===== config.mk =====
export PLATFORM = ihp-sg13g2
export DESIGN_NAME = operand_fwd_stage
export DESIGN_NICKNAME = d
export VERILOG_FILES = /design/src/rtl/operand_fwd_stage.sv
export SDC_FILE = /design/constraint.sdc
export NUM_CORES = 1
export LEC_CHECK = 0
export BUFFER_PORTS_ARGS = -buffer_cell sg13g2_buf_2
export CORE_ASPECT_RATIO = 1.1
export CORE_UTILIZATION = 46
export CTS_CLUSTER_SIZE = 6
export DETAILED_ROUTE_END_ITERATION = 16
export GPL_ROUTABILITY_DRIVEN = 0
export PLACE_DENSITY = 0.77
export SLEW_MARGIN = 15
export SYNTH_ARGS = -nofsm -noshare
export SYNTH_HDL_FRONTEND = slang
export SYNTH_SLANG_ARGS = --single-unit

===== constraint.sdc =====
create_clock -name clk -period 1.2 [get_ports clk]
set_input_delay 0.12 -clock clk [delete_from_list [all_inputs] [get_ports clk]]
set_output_delay 0.12 -clock clk [all_outputs]
set_load 0.05 [all_outputs]

===== src/rtl/operand_fwd_stage.sv =====
// Forwarding stage ahead of the three-input operand mux. It tracks the two newest in-flight
// ALU results on b/c and registers the mux select for each issued operand.
module operand_fwd_stage #(
    parameter int DATA_W = 32,
    parameter int REG_AW = 5,
    parameter int CNT_W  = 16
) (
    input  logic              clk,
    input  logic              rst,
    input  logic              issue_valid,
    input  logic [REG_AW-1:0] issue_rs,
    input  logic              wb_valid,
    input  logic              wb_we,
    input  logic [REG_AW-1:0] wb_rd,
    input  logic [DATA_W-1:0] wb_data,
    output logic [1:0]        sel,
    output logic [DATA_W-1:0] b,
    output logic [DATA_W-1:0] c,
    output logic [CNT_W-1:0]  fwd_count
);

    typedef enum logic [1:0] {
        SEL_RF = 2'b00,
        SEL_S1 = 2'b01,
        SEL_S2 = 2'b10
    } sel_e;

    // Stage2 keeps only its data: its address and valid bit retire into the
    // register file before anything could match against them.
    logic              v1;
    logic [REG_AW-1:0] rd1;
    logic [DATA_W-1:0] d1;
    logic [DATA_W-1:0] d2;
    sel_e              sel_q;
    sel_e              sel_d;
    logic [CNT_W-1:0]  cnt_q;
    logic [CNT_W-1:0]  cnt_d;
    logic              rs_nonzero;
    logic              hit_wb;
    logic              hit_s1;

    assign rs_nonzero = (issue_rs != '0);
    assign hit_wb     = wb_valid && wb_we && (wb_rd == issue_rs) && rs_nonzero;
    assign hit_s1     = v1 && (rd1 == issue_rs) && rs_nonzero;

    always_comb begin
        // NOTE: every output of this block gets a default first, so no path can infer a latch.
        sel_d = SEL_RF;
        cnt_d = cnt_q;
        if (issue_valid) begin
            if (hit_wb)
                sel_d = SEL_S1;
            else if (hit_s1)
                sel_d = SEL_S2;
        end
        if ((sel_d != SEL_RF) && (cnt_q != '1))
            cnt_d = cnt_q + CNT_W'(1);
    end

    // NOTE: sequential state uses non-blocking assignments so the stage1->stage2 shift reads pre-edge values.
    always_ff @(posedge clk) begin
        if (rst) begin
            // NOTE: the data registers are reset too, so b and c read as zero straight out of reset.
            v1    <= 1'b0;
            rd1   <= '0;
            d1    <= '0;
            d2    <= '0;
            sel_q <= SEL_RF;
            cnt_q <= '0;
        end else begin
            d2 <= d1;
            if (wb_valid) begin
                v1  <= wb_we && (wb_rd != '0);
                rd1 <= wb_rd;
                d1  <= wb_data;
            end else begin
                v1 <= 1'b0;
            end
            sel_q <= sel_d;
            cnt_q <= cnt_d;
        end
    end

    assign sel       = sel_q;
    assign b         = d1;
    assign c         = d2;
    assign fwd_count = cnt_q;

endmodule


# After elaboration in Yosys (flattened, before gate mapping)
# Index checks and enable logic that the tools add are counted.
# op_classes
add_sub_neg	1
n_eq_ne	3
bitwise_logic	1
n_mux	3
n_reduce_logical	11
# op_table
operator	count
$add 16x1->16 const B	1
$ne 16x16->1 const B	1
$eq 5x5->1	2
$reduce_bool 5->1	2
$logic_and 1x1->1	7
$mux 2	3
$reduce_bool 2->1	1
$reduce_or 2->1	1
$not 1->1	1
# word_totals
word_cells	25
output_inout_bits	82
reg_bits	88
input_bits	47

# Longest topological paths before layout
# logic_depth
ltp_word	8
depth_mapped	8
ltp_nobuf	6

# Worst setup path before layout
# Ideal clock, no wire load.
# synth_timing
path_kind	reg-to-reg
startpoint	reg cnt_q[1] (netlist: fwd_count[1])
endpoint	reg cnt_q[12] (netlist: fwd_count[12])
path_buffers	1
setup_slack_ns	-0.245
stages_incl_launch_ff	8
setup_time_ns	0.122
t_arrival_ns	1.323
cell_sequence	dfrbpq_1 -> nand4_1 -> nor3_2 -> and2_1 -> buf_8 -> nand4_1 -> nor3_2 -> mux2_1
# synth_via
elab_chain_cells	2
# synth_rtl
item	line	text
start: declaration	36	logic [CNT_W-1:0] cnt_q;
start signal: assignment	80	cnt_q <= cnt_d;
parallel branches: the longest is 2 deep, another holds $add 16x1->16	-	
# Parallel ways; which one is timed is not known.
# A chain may end at the register's enable or synchronous reset.

# Final worst setup path
# layout_timing
startpoint	reg rd1[4]
endpoint	reg cnt_q[12] (netlist: fwd_count[12])
# layout_via
elab_chain_cells	8
# layout_rtl
item	line	text
start: declaration	31	logic [REG_AW-1:0] rd1;
start signal: assignment	74	rd1 <= wb_rd;
$eq 5x5->1	44	assign hit_s1 = v1 && (rd1 == issue_rs) && rs_nonzero;
$logic_and 1x1->1 (2 in a row)	44	
$mux 2	53	else if (hit_s1)
$mux 2	51	if (hit_wb)
$mux 2	50	if (issue_valid) begin
$reduce_bool 2->1	56	if ((sel_d != SEL_RF) && (cnt_q != '1))
$logic_and 1x1->1	56	
# No other way between the ends.

==> results.sh <==
export IMPL_ys_types=29
export IMPL_port_buffers=128
export IMPL_avgRoutedWirePerCell_um=22.3
export IMPL_worstHoldStart="wb_rd[0]"
export IMPL_antenna_found_initial=0
export IMPL_yosysSeqAreaShare=0.627
export IMPL_path_class="flop to flop"
export IMPL_holdPathEnd="rd1[0]"
export IMPL_layout_min_cycle_time_ns=1.37
export IMPL_drv_slew=0
export IMPL_rrSetupSlack_ns=-0.17
export IMPL_cts_num_sinks=88
export IMPL_antenna_left=0
export IMPL_ctsHtreeMaxLevel=4
export IMPL_timing_rr_end="fwd_count[12]"
export IMPL_drv_fanout=1
export IMPL_worstReg2RegStart="rd1[4]"
export IMPL_power_total_mw=6.56
export IMPL_fin_crit_sh=1.14
export IMPL_max_cap_viol_count=0
export IMPL_nWellTaps=0
export IMPL_synthCells=355
export IMPL_cts_tree="built"
export IMPL_syn_area_um2=6880
export IMPL_syn_avg_cell_area_um2=19.4
export IMPL_hold_violations=0
export IMPL_worstSetupStartpointType="flop"
export IMPL_drt_iter0_markers=131
export IMPL_final_layout_size_suffix_gt1_frac=0.257
export IMPL_p_leak_nw=330
export IMPL_drt_wl_total_mm=15.4
export IMPL_dieHeight_um=163
export IMPL_irDropWorstVdd_mv=7.95
export IMPL_hold_depth=4
export IMPL_cts_max_path_buffers=2
export IMPL_dr_pass1_iters=4
export IMPL_worstPathArrival_ns=1.58
export IMPL_first_global_vias=3445
export IMPL_worstPathRequired_ns=1.42
export IMPL_gr_total_overflow=0
export IMPL_hold_class="input port to flop"
export IMPL_clk_pin_slew_ns=0.04
export IMPL_grt_usage=0.0851
export IMPL_status="finished, violations left"
export IMPL_fp_dieW_um=152
export IMPL_grt_max_degree=17
export IMPL_violations="max-fanout violations, negative setup slack"
export IMPL_instances_no_fill=690
export IMPL_via_per_inst=4.85
export IMPL_clk_latency_ns=0.33
export IMPL_setup_violations_final=16
export IMPL_numCtsBuffers=17
export IMPL_row_count=33
export IMPL_fmax_mhz=732
export IMPL_cp_max_fo=8
export IMPL_slew_headroom=0.925
export IMPL_grt_setup_unrepaired="yes"
export IMPL_final_nets=724
export IMPL_drc=0
export IMPL_worstMarginPinSlew_ns=0.188
export IMPL_start_util=0.475
export IMPL_synth_seq_cells=88
export IMPL_cellPowerDensity_nw_per_um2=645
export IMPL_clock_root_buffer="buf_4"
export IMPL_setup_ws_ns=-0.166
export IMPL_end_kind="flop"
export IMPL_place_hpwl_mm=11.2
export IMPL_vias=3349
export IMPL_ff2ff_path_depth=8
export IMPL_area_delta_synth_final_pct=47.9
export IMPL_ys_warn_count=1
export IMPL_clock_skew_ns=0.00422
export IMPL_num_io_pins=129
export IMPL_die_area_um2=24700
export IMPL_dp_cells=612
export IMPL_antenna_cells=0
export IMPL_grt_first_pass_wirelength_mm=23.5
export IMPL_core_um2=14500
==> layout by cell type (no fill, tap or decap), types with 3 or more instances in the layout <==
master         count
a21oi_1           48
a21oi_2            3
buf_1             73
buf_2            133
buf_8             21
dfrbpq_1          76
dfrbpq_2          12
dlygate4sd3_1     35
inv_1             11
mux2_1             3
nand2_1           42
nand2b_1          38
nand3_1            7
nand4_1            7
nor2_1             5
nor2b_1           36
nor3_2             3
o21ai_1           12
or3_1             11
tiehi             88
xnor2_1            9
==> worst max path at each step <==
stage	startpoint	end	cells past startpoint
5_1_grt	rd1[4]	fwd_count[12]	8
6_report	rd1[4]	fwd_count[12]	8
3_5_place_dp	issue_rs[1]	fwd_count[0]	9
2_1_floorplan	fwd_count[0]	fwd_count[12]	7
4_1_cts	rd1[1]	fwd_count[0]	8
3_3_place_gp	issue_rs[0]	fwd_count[12]	8
==> sequential cells by signal, indices dropped and copies added, names as in the netlist <==
register,count
fwd_count,16
c,32
v1,1
sel,2
b,32
rd1,5
==> synthesized netlist by cell type <==
cell type,number,area share
nor2b_1,36,0.047
nor4_1,2,0.0032
or4_1,1,0.0021
buf_2,1,0.0013
a21oi_1,51,0.067
buf_1,18,0.019
and4_1,2,0.0042
o21ai_1,12,0.016
nand3_1,7,0.0092
or3_1,11,0.020
or3_2,2,0.0042
xnor2_1,9,0.019
buf_4,1,0.0021
nand2_1,42,0.044
buf_8,2,0.0069
nand3b_1,2,0.0037
xor2_1,1,0.0021
inv_1,3,0.0024
and4_2,1,0.0024
dfrbpq_1,88,0.63
nand2b_1,38,0.050
nor3_1,3,0.0040
tiehi,1,0.0011
buf_16,1,0.0066
nor2_1,5,0.0053
mux2_1,4,0.011
nand4_1,7,0.011
nor3_2,2,0.0047
and2_1,2,0.0026
==> through the flow <==
step	hold slack (ns)	utilization	setup TNS [ns]	cell area (µm²)	setup slack [ns]
after floorplan	0.220	-	-0.397	7530	-0.111
after global placement	0.274	0.617	-1.95	8930	-0.152
final	0.0534	0.702	-2.10	10200	-0.166
after detailed placement	0.277	0.617	-2.77	8930	-0.218
after global routing	0.0405	0.702	-3.31	10200	-0.240
after CTS	0.0391	0.695	-1.37	10100	-0.115
==> routing by layer <==
metal / up-vias / GRT usage / wire (µm)
Metal1: 1830 / - / -
Metal3: 39 / 0.115 / 5830
Metal5: - / 0 / 0
Metal2: 1480 / 0.243 / 9290
Metal4: 0 / 0 / 238
==> where the power goes <==
group          switching, mW  internal [mW]  total [mW]
logic                  0.335          0.246       0.582
clock network          0.771           1.09        1.86
registers             0.0360           4.09        4.12
total                   1.14           5.42        6.56
==> cell type report <==
class / instances / area (µm²)
Clock buffer: 24 / 443
Clock inverter: 8 / 43.5
Fill cell: 725 / 4320
Inverter: 3 / 16.3
Multi-Input combinational cell: 240 / 2320
Sequential cell: 88 / 4330
Tie cell: 88 / 639
Timing Repair Buffer: 239 / 2380
==> logic make-up (layout without fill, tap and decap cells) <==
group,after synthesis,after routing,synth area share
compound gates,63,63,0.0831
xor+xnor,10,10,0.0211
buf+inv,26,274,0.0383
flops,88,88,0.627
mux,4,4,0.0106
other cells,1,88,0.00106
simple gates,163,163,0.219
==> critical path, cell delays in order, from the launching register on <==
cell and delay (ns):
dfrbpq_2 0.20, xnor2_1 0.10, nand4_1 0.13, or3_1 0.17, mux2_2 0.21, buf_1 0.12
buf_8 0.08, nor3_2 0.07, mux2_1 0.17
==> what timing repair did <==
| item | in CTS | in global routing |
|---|---|---|
| setup buffers | 5 | 6 |
| cloned | 0 | 0 |
| hold endpoints to repair | 36 | 0 |
| pin swaps | 12 | 8 |
| endpoints found under the setup margin | 16 | 16 |
| resized for setup | 10 | 6 |
| hold buffers | 35 | 0 |
No activity file was read; power rests on OpenSTA's default activity.
